[config.mk]
export PLATFORM = asap7
export DESIGN_NAME = bin2bcd_seq_flat
export DESIGN_NICKNAME = d
export VERILOG_FILES = /design/src/rtl/bin2bcd_seq_if.sv /design/src/rtl/bin2bcd_seq.sv /design/src/flat_wrapper.sv
export SDC_FILE = /design/constraint.sdc
export NUM_CORES = 1
export LEC_CHECK = 0
export BUFFER_PORTS_ARGS = -buffer_cell BUFx2_ASAP7_75t_R
export CAP_MARGIN = 20
export CORE_UTILIZATION = 60
export CORNER = BC
export CTS_BUF_LIST = BUFx8_ASAP7_75t_R
export DETAILED_ROUTE_END_ITERATION = 6
export GPL_ROUTABILITY_DRIVEN = 0
export MAX_ROUTING_LAYER = M5
export PLACE_DENSITY = 0.83
export SETUP_SLACK_MARGIN = 50.0
export SYNTH_ARGS = -nofsm -noshare
export SYNTH_HDL_FRONTEND = slang
export SYNTH_SLANG_ARGS = --single-unit
[constraint.sdc]
# times in ps, capacitances in fF
create_clock -name clk -period 200 [get_ports clk]
set_input_delay 30 -clock clk [delete_from_list [all_inputs] [get_ports clk]]
set_output_delay 30 -clock clk [all_outputs]
set_load 5 [all_outputs]
[src/rtl/bin2bcd_seq_if.sv]
`default_nettype none
// ============================================================================
//  Module      : bin2bcd_seq_if
//  Description : Start/operand and result bundle for the sequential
//                binary-to-BCD converter. The master side drives the start
//                request and operand. The slave side (the converter) returns
//                the packed BCD digits, status and blanking flags.
//  Revision    : 1.0 - initial release
// ============================================================================
interface bin2bcd_seq_if #(
    parameter int BIN_W  = 6,
    parameter int DIGITS = 2
);
    logic                  init;
    logic [BIN_W-1:0]      bin;
    logic [4*DIGITS-1:0]   bcd;
    logic                  busy;
    logic                  done;
    logic [DIGITS-1:0]     blank;

    // Requester side: the upstream multiplier or a testbench.
    modport master (
        output init,
        output bin,
        input  bcd,
        input  busy,
        input  done,
        input  blank
    );

    // Converter side.
    modport slave (
        input  init,
        input  bin,
        output bcd,
        output busy,
        output done,
        output blank
    );
endinterface
`default_nettype wire

[src/rtl/bin2bcd_seq.sv]
`default_nettype none
// ============================================================================
//  Module      : bin2bcd_seq
//  Description : Iterative double-dabble (shift-and-add-3) binary-to-BCD
//                converter. Each input bit takes one adjust cycle and one
//                shift cycle. The result and a one-cycle done pulse appear on
//                the final shift edge.
//                Optional leading-zero blanking is enabled by defining the
//                macro BIN2BCD_LZB_EN. Without that macro the blank flags are
//                tied to zero.
//  Revision    : 1.0 - initial release
// ============================================================================
module bin2bcd_seq #(
    parameter int BIN_W  = 6,
    parameter int DIGITS = 2
) (
    input  wire logic      clk,
    input  wire logic      rst,
    bin2bcd_seq_if.slave   bus
);

    localparam int c_SH_W  = 4 * DIGITS + BIN_W;
    localparam int c_CNT_W = $clog2(BIN_W + 1);
    localparam logic [c_CNT_W-1:0] c_CNT_INIT = c_CNT_W'(BIN_W);
    localparam logic [c_CNT_W-1:0] c_CNT_ONE  = c_CNT_W'(1);

    typedef enum logic [1:0] {
        ST_IDLE  = 2'd0,
        ST_ADJ   = 2'd1,
        ST_SHIFT = 2'd2,
        ST_DONE  = 2'd3
    } state_t;

    state_t                 r_state;
    logic [c_SH_W-1:0]      r_sh;
    logic [c_CNT_W-1:0]     r_cnt;
    logic [4*DIGITS-1:0]    r_bcd;
    logic                   r_busy;
    logic                   r_done;

    logic [c_SH_W-1:0]      w_sh_adj;
    logic [c_SH_W-1:0]      w_sh_next;
    logic [4*DIGITS-1:0]    w_bcd_next;

    // The binary part passes through the adjust step untouched.
    assign w_sh_adj[BIN_W-1:0] = r_sh[BIN_W-1:0];

    // Each scratch BCD nibble is corrected independently. A nibble of 5..9
    // becomes 8..12, so the following shift carries into the next digit.
    for (genvar i = 0; i < DIGITS; i++) begin : g_adj
        logic [3:0] w_nib;
        assign w_nib = r_sh[BIN_W + 4*i +: 4];
        assign w_sh_adj[BIN_W + 4*i +: 4] = (w_nib >= 4'd5) ? (w_nib + 4'd3) : w_nib;
    end

    // The shift moves the next binary MSB into the BCD units digit.
    assign w_sh_next  = {r_sh[c_SH_W-2:0], 1'b0};
    assign w_bcd_next = w_sh_next[c_SH_W-1:BIN_W];

`ifdef BIN2BCD_LZB_EN
    logic [DIGITS-1:0] r_blank;
    logic [DIGITS-1:0] w_blank_next;
    logic              w_hz;

    // Scan from the most significant digit downward. A digit blanks only
    // while it and everything above it are zero. The units digit never
    // blanks, so a zero result still shows "0".
    always_comb begin
        w_blank_next = '0;
        w_hz         = 1'b1;
        for (int i = DIGITS - 1; i >= 1; i--) begin
            w_hz            = w_hz & (w_bcd_next[4*i +: 4] == 4'd0);
            w_blank_next[i] = w_hz;
        end
    end

    assign bus.blank = r_blank;
`else
    assign bus.blank = '0;
`endif

    // Conversion FSM. All outputs are registered here.
    always_ff @(posedge clk) begin
        if (rst) begin
            r_state <= ST_IDLE;
            r_sh    <= '0;
            r_cnt   <= '0;
            r_bcd   <= '0;
            r_busy  <= 1'b0;
            r_done  <= 1'b0;
`ifdef BIN2BCD_LZB_EN
            r_blank <= '0;
`endif
        end else begin
            case (r_state)
                ST_IDLE: begin
                    r_done <= 1'b0;
                    if (bus.init) begin
                        r_sh    <= {{(4*DIGITS){1'b0}}, bus.bin};
                        r_cnt   <= c_CNT_INIT;
                        r_busy  <= 1'b1;
                        r_state <= ST_ADJ;
                    end
                end
                ST_ADJ: begin
                    r_sh    <= w_sh_adj;
                    r_state <= ST_SHIFT;
                end
                ST_SHIFT: begin
                    r_sh  <= w_sh_next;
                    r_cnt <= r_cnt - c_CNT_ONE;
                    if (r_cnt == c_CNT_ONE) begin
                        r_bcd   <= w_bcd_next;
                        r_done  <= 1'b1;
`ifdef BIN2BCD_LZB_EN
                        r_blank <= w_blank_next;
`endif
                        r_state <= ST_DONE;
                    end else begin
                        r_state <= ST_ADJ;
                    end
                end
                ST_DONE: begin
                    // A start request seen here is dropped on purpose. The
                    // caller must pulse init again once the converter is idle.
                    r_done  <= 1'b0;
                    r_busy  <= 1'b0;
                    r_state <= ST_IDLE;
                end
                default: begin
                    r_done  <= 1'b0;
                    r_busy  <= 1'b0;
                    r_state <= ST_IDLE;
                end
            endcase
        end
    end

    assign bus.bcd  = r_bcd;
    assign bus.busy = r_busy;
    assign bus.done = r_done;

endmodule
`default_nettype wire

[src/flat_wrapper.sv]
// flat-port wrapper written by rule: the top's interface ports become plain ports
module bin2bcd_seq_flat 
#(
    parameter int BIN_W  = 6,
    parameter int DIGITS = 2
)
  (clk, rst, bus_init, bus_bin, bus_bcd, bus_busy, bus_done, bus_blank);
  bin2bcd_seq_if #(.BIN_W(BIN_W), .DIGITS(DIGITS)) bus_i ();
  input  wire logic clk;
  input  wire logic rst;
  input wire logic [$bits(bus_i.init)-1:0] bus_init;
  input wire logic [$bits(bus_i.bin)-1:0] bus_bin;
  output wire logic [$bits(bus_i.bcd)-1:0] bus_bcd;
  output wire logic [$bits(bus_i.busy)-1:0] bus_busy;
  output wire logic [$bits(bus_i.done)-1:0] bus_done;
  output wire logic [$bits(bus_i.blank)-1:0] bus_blank;
  assign bus_i.init = bus_init;
  assign bus_i.bin = bus_bin;
  assign bus_bcd = bus_i.bcd;
  assign bus_busy = bus_i.busy;
  assign bus_done = bus_i.done;
  assign bus_blank = bus_i.blank;
  bin2bcd_seq #(.BIN_W(BIN_W), .DIGITS(DIGITS)) u_core (.clk(clk), .rst(rst), .bus(bus_i));
endmodule
==> results_dict.tcl, run 1 <==
set metrics [dict create \
    clock_latency_ps 36 \
    hold_start "bus_bin[0]" \
    required_ps 228 \
    ys_seq_area_share_pct 36.1 \
    die_w_um 8.25 \
    relSlewSlack_pct 74.1 \
    skew_ps 1.80 \
    setup_viol 0 \
    cts_tree "built" \
    layout.nets 216 \
    grt_max_degree 20 \
    r2r_slack_ps 43 \
    maxCapViolCount 0 \
    post_drt_wl_per_cell_um 1.66 \
    path_clk_slew_ps 10 \
    routed_wl_um 419 \
    ios 21 \
    dr.first_iter.drc_count 30 \
    synth_compound_area_share_pct 30.6 \
    reg2regPathDepth 4 \
    rsz0062_at_grt "yes" \
    multi_input_area_um2 12.1 \
    grt_usage_pct 10.9 \
    crit_path_end_kind "flip-flop" \
    n_antenna_cell 0 \
    drc 0 \
    grt_pass1_vias 1617 \
    synth_fa_ha_area_share_pct 0 \
    portBuffers 18 \
    seq_area_um2 8.50 \
    p_leak_nw 17.1 \
    wl_m2_um 150 \
    status "finished clean" \
    cp.arrival_ps 185 \
    pre_cts_slack_ps 27.4 \
    hold_viol 0 \
    synthSimpleGateAreaFrac_pct 19.2 \
    worstPathMaxFanout 7 \
    htree_levels 2 \
    worstMarginPinSlew_ps 82.7 \
    worst_r2r_endpoint "u_core.r_sh[9]$_SDFFE_PP0P_" \
    ant_nets 0 \
    cts_made_buffers 5 \
    ir_worst_vdd_mv 6.82 \
    drive_above_1_share_pct 41.8 \
    area_growth_pct 17.2 \
    synth_cells 177 \
    fp.dieH_um 8.25 \
    hold_buffers 0 \
    rows 22 \
    dr_wl_m3_um 209 \
    setup_tns_ps 0 \
    nFillCells 164 \
    setup.worst_path.class "reg -> reg" \
    setup_ws_ps 43.0 \
    whs_path_depth 3 \
    wl_m4_um 47 \
    r2r_start "u_core.r_state[0]$_SDFFE_PP0P_" \
    dr.pass1.iters 2 \
    grt_remaining_overflow 0 \
    num_vias 1687 \
    synth-xor-area-share_pct 1.37 \
    viasPerCell 6.69 \
    ys_ff_latch 29 \
    hpwl_um 286 \
    hold_class "in -> reg" \
    worstHoldEndpoint "u_core.r_sh[0]$_SDFFE_PP0P_" \
    max_freq_mhz 6370 \
    cts.sinks 29 \
    slew_viol_final 0 \
    synth_comb_area_leader "compound AO/OA/AOI/OAI gates" \
    yosys_warnings 1 \
    die_area_um2 68.0 \
    cts_buffer_depth 2 \
    core-area_um2 36.9 \
    pwr_density_cell_nw_per_um2 20700 \
    grt_pass1_wl_um 711 \
    period_minus_slack_ps 157 \
    syn_area_um2 23.4 \
    synth_cell_type_count 34 \
    timing.final.crit_share_pct 78.5 \
    initial_core_util_pct 63.5 \
    synth.avg_cell_area_um2 0.132 \
    start_kind "flip-flop" \
    root_buffer "BUFx8" \
]
## cells by family after synthesis
family / Yosys count
AO/OA/AOI/OAI: 55
AND/OR/NAND/NOR: 47
buffers and inverters: 43
flip-flops: 29
XOR/XNOR: 2
other: 1
## critical path: stages (launching register included)
cell and delay (ps):
DFFHQNx2 56, BUFx6f 22, OR3x2 29, NAND3x1 20, OA21x2 19
## stage by stage
step	hold slack [ps]	utilization (%)	cells	area, um^2	total power, mW
after floorplan	35.1	-	178	23.5	0.355
after global placement	36.1	68.2	232	25.2	0.362
after detailed placement	36.2	68.2	232	25.2	0.363
after CTS	19.9	73.6	250	27.1	0.564
after global routing	19.9	74.5	252	27.5	0.579
final	19.5	74.5	252	27.5	0.568
## Yosys cell counts
cell type	n	share of area (%)
DFFHQNx1	29	36
INVx1	27	5.0
OA211x2	13	6.5
AND3x1	12	4.5
NAND2x1	12	4.5
AO21x1	10	3.7
OA21x2	9	3.9
AND2x2	7	2.6
BUFx2	7	2.2
AOI221x1	6	5.2
OR3x1	5	1.9
AOI21x1	4	2.0
OA31x2	4	3.7
AND4x1	3	1.3
AO22x1	3	1.7
BUFx4f	3	1.5
AOI211x1	2	1.5
BUFx6f	2	1.2
NOR2x1	2	0.75
OR4x1	2	0.87
XNOR2x2	2	1.4
AND5x2	1	1.2
AOI22x1	1	0.62
BUFx12f	1	1.1
BUFx3	1	0.37
INVx5	1	0.44
INVx8	1	0.62
NAND3x1	1	0.68
OA22x2	1	0.62
OAI21x1	1	0.50
OAI22x1	1	0.62
OR3x2	1	0.44
OR5x1	1	0.50
TIELOx1	1	0.19
## how the worst max path moves through the flow
stage / from / end / slack, ps / cells past startpoint
floorplan: u_core.r_state[0]$_SDFFE_PP0P_ / u_core.bus.bcd[1]$_SDFFE_PP0P_ / 47 / 6
global placement: u_core.r_state[0]$_SDFFE_PP0P_ / u_core.bus.bcd[1]$_SDFFE_PP0P_ / 29 / 4
detailed placement: u_core.r_state[0]$_SDFFE_PP0P_ / u_core.bus.bcd[1]$_SDFFE_PP0P_ / 27 / 4
CTS: u_core.r_state[0]$_SDFFE_PP0P_ / u_core.r_sh[9]$_SDFFE_PP0P_ / 45 / 4
global route: u_core.r_state[0]$_SDFFE_PP0P_ / u_core.r_sh[9]$_SDFFE_PP0P_ / 42 / 4
finish: u_core.r_state[0]$_SDFFE_PP0P_ / u_core.r_sh[9]$_SDFFE_PP0P_ / 43 / 4
## cells in the final DEF (no fill, tap or decap), drive strengths merged
master | netlist | layout
AOI221 | 6 | 6
AND2 | 7 | 7
OR3 | 6 | 6
OR4 | 2 | 2
AO22 | 3 | 3
AOI211 | 2 | 2
AND3 | 12 | 12
OA211 | 13 | 13
NAND2 | 12 | 12
NAND3 | 1 | 1
OA31 | 4 | 4
OAI21 | 1 | 1
AO21 | 10 | 10
BUF | 14 | 40
INV | 29 | 32
OA22 | 1 | 1
DFFHQN | 29 | 29
NOR2 | 2 | 2
OAI22 | 1 | 1
AND4 | 3 | 3
AOI21 | 4 | 4
AOI22 | 1 | 1
AND5 | 1 | 1
OR5 | 1 | 2
TIELO | 1 | 2
XNOR2 | 2 | 2
OA21 | 9 | 9
## flip-flops by register name, indices dropped and copies added (netlist names)
name	cells
u_core.r_sh	14
u_core.bus.bcd	8
u_core.r_cnt	3
u_core.r_state	2
u_core.bus.busy	1
u_core.bus.done	1
## repair_timing
item / 4_1_cts / 5_1_grt
cloned: 2 / 0
endpoints found under the setup margin: 25 / 23
gates resized for setup: 3 / 3
pin swaps: 5 / 4
setup buffers: 8 / 2
## layer usage
| metal | global-route usage (%) | share of wire [%] | vias up |
|---|---|---|---|
| M7 | - | 0 | - |
| M6 | - | 0 | 0 |
| M5 | 2.71 | 2.9 | 0 |
| M4 | 3.44 | 11 | 16 |
| M3 | 16.8 | 50 | 112 |
| M2 | 17.6 | 36 | 884 |
| M1 | - | - | 675 |
## where the power goes
part	total, mW	internal, mW	switching, mW
clock network	0.199	0.117	0.0818
logic	0.114	0.0573	0.0571
registers	0.255	0.239	0.0159
total	0.568	0.413	0.155
## final cells by class
type | count | area share [%]
clock buffers | 5 | 3.18
clock inverters | 3 | 0.584
multi-input cells | 105 | 44.2
well taps | 44 | 4.67
repair buffers | 35 | 10.9
tie cells | 2 | 0.318
flip-flops and latches | 29 | 30.9
inverters | 29 | 5.20
Note: power is estimated with default switching activity, not from simulation.
==> run 2, diff against run 1 <==
clock period = 160 ps   (was 200 ps; I/O delays follow)
==> run 2 against run 1 <==
Compared with the run above:
- final cell count rose by 9.5%
- register-to-register slack got worse by 37 ps
- flip-flop and latch count did not move
- design area rose by 9.9%
- worst setup slack got worse by 37 ps
- clock-buffer cell count rose by 1
- largest power group unchanged
==> results_dict.tcl, run 2 (same netlist as run 1, synthesis figures left out) <==
set metrics [dict create \
    status "finished clean" \
    root_buffer "BUFx8" \
    cp.arrival_ps 181 \
    total_power_mw 0.772 \
    die_w_um 8.25 \
    regMostFlops "u_core.r_sh" \
    pwr_density_cell_nw_per_um2 25600 \
    worstPathMaxFanout 7 \
    final_core_util_pct 81.8 \
    hold_viol 0 \
    hold_start "bus_bin[0]" \
    grt_remaining_overflow 0 \
    core-area_um2 36.9 \
    setup_ws_ps 6.18 \
    portBuffers 18 \
    dr.pass1.iters 2 \
    mostFrequentLayoutCell "BUFx3" \
    whs_path_depth 3 \
    grt_pass1_vias 1800 \
    dr.first_iter.drc_count 35 \
    drc 0 \
    n_antenna_cell 0 \
    rows 22 \
    ir_worst_vdd_mv 9.16 \
    r2r_slack_ps 6 \
    rsz0062_at_grt "yes" \
    required_ps 187 \
    hold_buffers 0 \
    area_growth_pct 28.8 \
    worst_r2r_endpoint "u_core.r_sh[8]$_SDFFE_PP0P_" \
    cts.sinks 29 \
    fin_area_um2 30.2 \
    hold_class "in -> reg" \
    die_area_um2 68.0 \
    fp.dieH_um 8.25 \
    reg2regPathDepth 5 \
    final_cell_mix "BUFx3, INVx1, DFFHQNx1" \
    worstHoldEndpoint "u_core.r_sh[0]$_SDFFE_PP0P_" \
    path_clk_slew_ps 11 \
    grt_max_degree 13 \
    dp.cells 249 \
    layout.nets 240 \
    cts_buffer_depth 2 \
    timing.final.crit_share_pct 96.1 \
    maxCapViolCount 0 \
    post_drt_wl_per_cell_um 1.89 \
    hold_ws_ps 12.4 \
    p_leak_nw 20.7 \
    setup_tns_ps 0 \
    clock_latency_ps 36 \
    cts_made_buffers 5 \
    setup.worst_path.class "reg -> reg" \
    start_kind "flip-flop" \
    final_cells 276 \
    setup_viol 0 \
    largest_register_ff_count 14 \
    num_vias 1883 \
    grt_pass1_wl_um 845 \
    pre_cts_slack_ps -2.30 \
    skew_ps 1.42 \
    grt_usage_pct 12.9 \
    ios 21 \
    max_freq_mhz 6500 \
    viasPerCell 6.82 \
    crit_path_end_kind "flip-flop" \
    period_minus_slack_ps 154 \
    htree_levels 2 \
    hpwl_um 319 \
    slew_viol_final 0 \
    ant_nets 0 \
    r2r_start "u_core.r_state[0]$_SDFFE_PP0P_" \
    dpl_cell_area_um2 26.8 \
    routed_wl_um 521 \
    initial_core_util_pct 63.5 \
    drive_above_1_share_pct 47.0 \
    relSlewSlack_pct 81.8 \
    worstMarginPinSlew_ps 58.2 \
    cts_tree "built" \
]
## run 2: critical path, stage by stage, from the launching register on
cell      delay (ps)
DFFHQNx1          39
BUFx6f            20
BUFx12f           16
OA21x2            25
OA31x2            22
OA31x2            20
## run 2: cell type report
cell class              instances  area, um^2
clock inverters                 2       0.117
well taps                      44        1.28
fillers                       157        6.71
inverters                      29        1.43
repair buffers                 58        5.37
tie cells                       2      0.0875
flip-flops and latches         29        8.49
clock buffers                   6        1.05
multi-input cells             106        12.4
## run 2: report_power, final
group	total (mW)	switching, mW	leakage (nW)	internal [mW]
combinational	0.180	0.0879	14.9	0.0924
sequential	0.312	0.0136	4.79	0.298
clock	0.280	0.106	0.978	0.173
total	0.772	0.208	20.7	0.564
## run 2: how the worst max path moves through the flow
stage | from | end
CTS | u_core.r_state[1]$_SDFFE_PP0P_ | u_core.r_sh[9]$_SDFFE_PP0P_
finish | u_core.r_state[0]$_SDFFE_PP0P_ | u_core.r_sh[8]$_SDFFE_PP0P_
global route | u_core.r_state[1]$_SDFFE_PP0P_ | u_core.r_sh[0]$_SDFFE_PP0P_
detailed placement | u_core.r_state[1]$_SDFFE_PP0P_ | u_core.bus.bcd[7]$_SDFFE_PP0P_
global placement | u_core.r_state[0]$_SDFFE_PP0P_ | u_core.bus.bcd[7]$_SDFFE_PP0P_
floorplan | u_core.r_state[0]$_SDFFE_PP0P_ | u_core.bus.bcd[1]$_SDFFE_PP0P_
## run 2: metal layers
metal | track usage [%] | wire (um)
M7 | - | 0
M6 | - | 0
M5 | 2.51 | 10
M4 | 4.12 | 62
M3 | 21.5 | 272
M2 | 19.7 | 176
## run 2: repair_timing
item,4_1_cts,5_1_grt
gates resized for setup,16,0
cloned,2,0
endpoints found under the setup margin,39,39
pin swaps,9,1
setup buffers,13,4
==> run 3, diff against run 2 <==
REMOVE_ABC_BUFFERS = 1   (was unset)
SLEW_MARGIN = 15   (was unset)
==> run 3 against run 2 <==
Compared with the run above:
- combinational power decreased by 3%
- clock-buffer cell count unchanged
- highest routed layer unchanged
- critical endpoint is now u_core.r_sh[12]$_SDFFE_PP0P_
- clock skew about the same
- first-iteration DRC count increased by 46%
- total power decreased by 2.4%
- clock power decreased by 6%
==> results_dict.tcl, run 3 (same netlist as run 1, synthesis figures left out) <==
set metrics [dict create \
    nFillCells 154 \
    drive_above_1_share_pct 48.7 \
    rsz0062_at_grt "yes" \
    reg2regPathDepth 4 \
    setup_viol 0 \
    m3_usage_pct 19.5 \
    rows 22 \
    use_m4_pct 2.95 \
    clock_latency_ps 35 \
    fin_area_um2 30.5 \
    largest_register_ff_count 14 \
    n_antenna_cell 0 \
    hold_start "bus_bin[0]" \
    maxCapViolCount 0 \
    r2r_slack_ps 3 \
    hold_class "in -> reg" \
    crit_path_end_kind "flip-flop" \
    wl_m2_um 175 \
    dpl_cell_area_um2 26.4 \
    worstPathMaxFanout 6 \
    dr_wl_m3_um 264 \
    cts_tree "built" \
    post_drt_wl_per_cell_um 1.86 \
    dr.first_iter.drc_count 51 \
    r2r_start "u_core.r_state[0]$_SDFFE_PP0P_" \
    ios 21 \
    setup.worst_path.class "reg -> reg" \
    worstMarginPinSlew_ps 68.8 \
    status "finished clean" \
    critPathMaxStageDelay_ps 56 \
    total_power_mw 0.754 \
    regMostFlops "u_core.r_sh" \
    area_growth_pct 30.1 \
    final_cell_mix "BUFx3, INVx1, DFFHQNx1" \
    cts_buffer_depth 2 \
    cts_made_buffers 5 \
    busiest_layer "M3" \
    period_minus_slack_ps 157 \
    slowest_stage "DFFHQNx2" \
    cts.sinks 29 \
    required_ps 187 \
    worst_r2r_endpoint "u_core.r_sh[12]$_SDFFE_PP0P_" \
    timing.final.crit_share_pct 98.0 \
    cpMostUsedCell "OA31x2" \
    fp.dieH_um 8.25 \
    grt_pass1_wl_um 790 \
    drc 0 \
    grt_pass1_vias 1736 \
    path_clk_slew_ps 10 \
    grt_use_m2_pct 19.1 \
    routed_wl_um 513 \
    grt_usage_pct 12.1 \
    ant_nets 0 \
    start_kind "flip-flop" \
    slew_viol_final 0 \
    htree_levels 2 \
    relSlewSlack_pct 78.5 \
    worstHoldEndpoint "u_core.r_sh[0]$_SDFFE_PP0P_" \
    num_vias 1881 \
    die_w_um 8.25 \
    hpwl_um 306 \
    mostFrequentLayoutCell "BUFx3" \
    hold_buffers 0 \
    skew_ps 1.44 \
    portBuffers 18 \
    pwr_density_cell_nw_per_um2 24700 \
    initial_core_util_pct 63.5 \
    path_cells "BUFx6f > OA21x2 > OA31x2 > OA31x2" \
    ir_worst_vdd_mv 8.96 \
    grt_remaining_overflow 0 \
    max_freq_mhz 6370 \
    cp.arrival_ps 184 \
    viasPerCell 6.82 \
    hold_viol 0 \
    p_leak_nw 21.4 \
    whs_path_depth 3 \
    die_area_um2 68.0 \
    dr.pass1.iters 3 \
    root_buffer "BUFx8" \
    core-area_um2 36.9 \
    wl_m4_um 52 \
    layout.nets 241 \
    grt_max_degree 14 \
]
## run 3: through the flow
| step | hold slack [ps] | TNS, ps | setup WS [ps] | util (%) | instances |
|---|---|---|---|---|---|
| 2_1_floorplan | 18.7 | -709 | -44.2 | - | 164 |
| 3_3_place_gp | 36.0 | -30.4 | -3.50 | 71.5 | 244 |
| 3_5_place_dp | 36.7 | -58.9 | -7.18 | 71.5 | 244 |
| 4_1_cts | 12.9 | 0 | 5.15 | 80.5 | 269 |
| 5_1_grt | 12.2 | 0 | 1.42 | 82.6 | 276 |
| 6_report | 13.4 | 0 | 3.12 | 82.6 | 276 |
## run 3: critical path, delay by kind of cell (launching register included)
| family | cells | cell delay (ps) |
|---|---|---|
| buf+inv | 1 | 20 |
| compound gates | 3 | 71 |
| flops | 1 | 56 |
## run 3: worst max path at each step
stage | from | end | slack [ps] | depth (start not counted)
floorplan | u_core.r_state[0]$_SDFFE_PP0P_ | u_core.bus.bcd[1]$_SDFFE_PP0P_ | -44 | 4
global placement | u_core.r_state[0]$_SDFFE_PP0P_ | u_core.r_sh[9]$_SDFFE_PP0P_ | -3 | 4
detailed placement | u_core.r_state[0]$_SDFFE_PP0P_ | u_core.r_sh[9]$_SDFFE_PP0P_ | -7 | 4
CTS | u_core.r_state[0]$_SDFFE_PP0P_ | u_core.r_sh[9]$_SDFFE_PP0P_ | 5 | 4
global route | u_core.r_state[0]$_SDFFE_PP0P_ | u_core.r_sh[9]$_SDFFE_PP0P_ | 1 | 4
finish | u_core.r_state[0]$_SDFFE_PP0P_ | u_core.r_sh[12]$_SDFFE_PP0P_ | 3 | 4
## run 3: power breakdown
part           total (mW)  switching (mW)  internal, mW
logic               0.174          0.0832        0.0904
clock network       0.264          0.0942         0.170
registers           0.316          0.0170         0.299
## run 3: metal layers
metal	up-vias	part of all wire, %
M7	-	0
M6	0	0
M5	0	3.9
M4	25	10
M3	144	51
M2	988	34
M1	724	-
## run 3: timing repair
| action | in CTS | in global routing |
|---|---|---|
| setup endpoints to repair | 39 | 39 |
| gates cloned | 4 | 0 |
| pin swaps | 19 | 4 |
| setup buffers | 14 | 7 |
| resized for setup | 20 | 6 |
## run 3: cell type report
cell class                 instances  area (um^2)  share of cell area, %
clock inverter                     1       0.0437                  0.143
multi-input combinational        105         12.4                   40.8
timing repair inverter             1       0.0583                  0.191
timing repair buffer              59         5.61                   18.4
tie                                2       0.0875                  0.287
clock buffer                       6         1.05                   3.44
sequential                        29         8.49                   27.8
tap                               44         1.28                   4.21
inverter                          29         1.43                   4.69
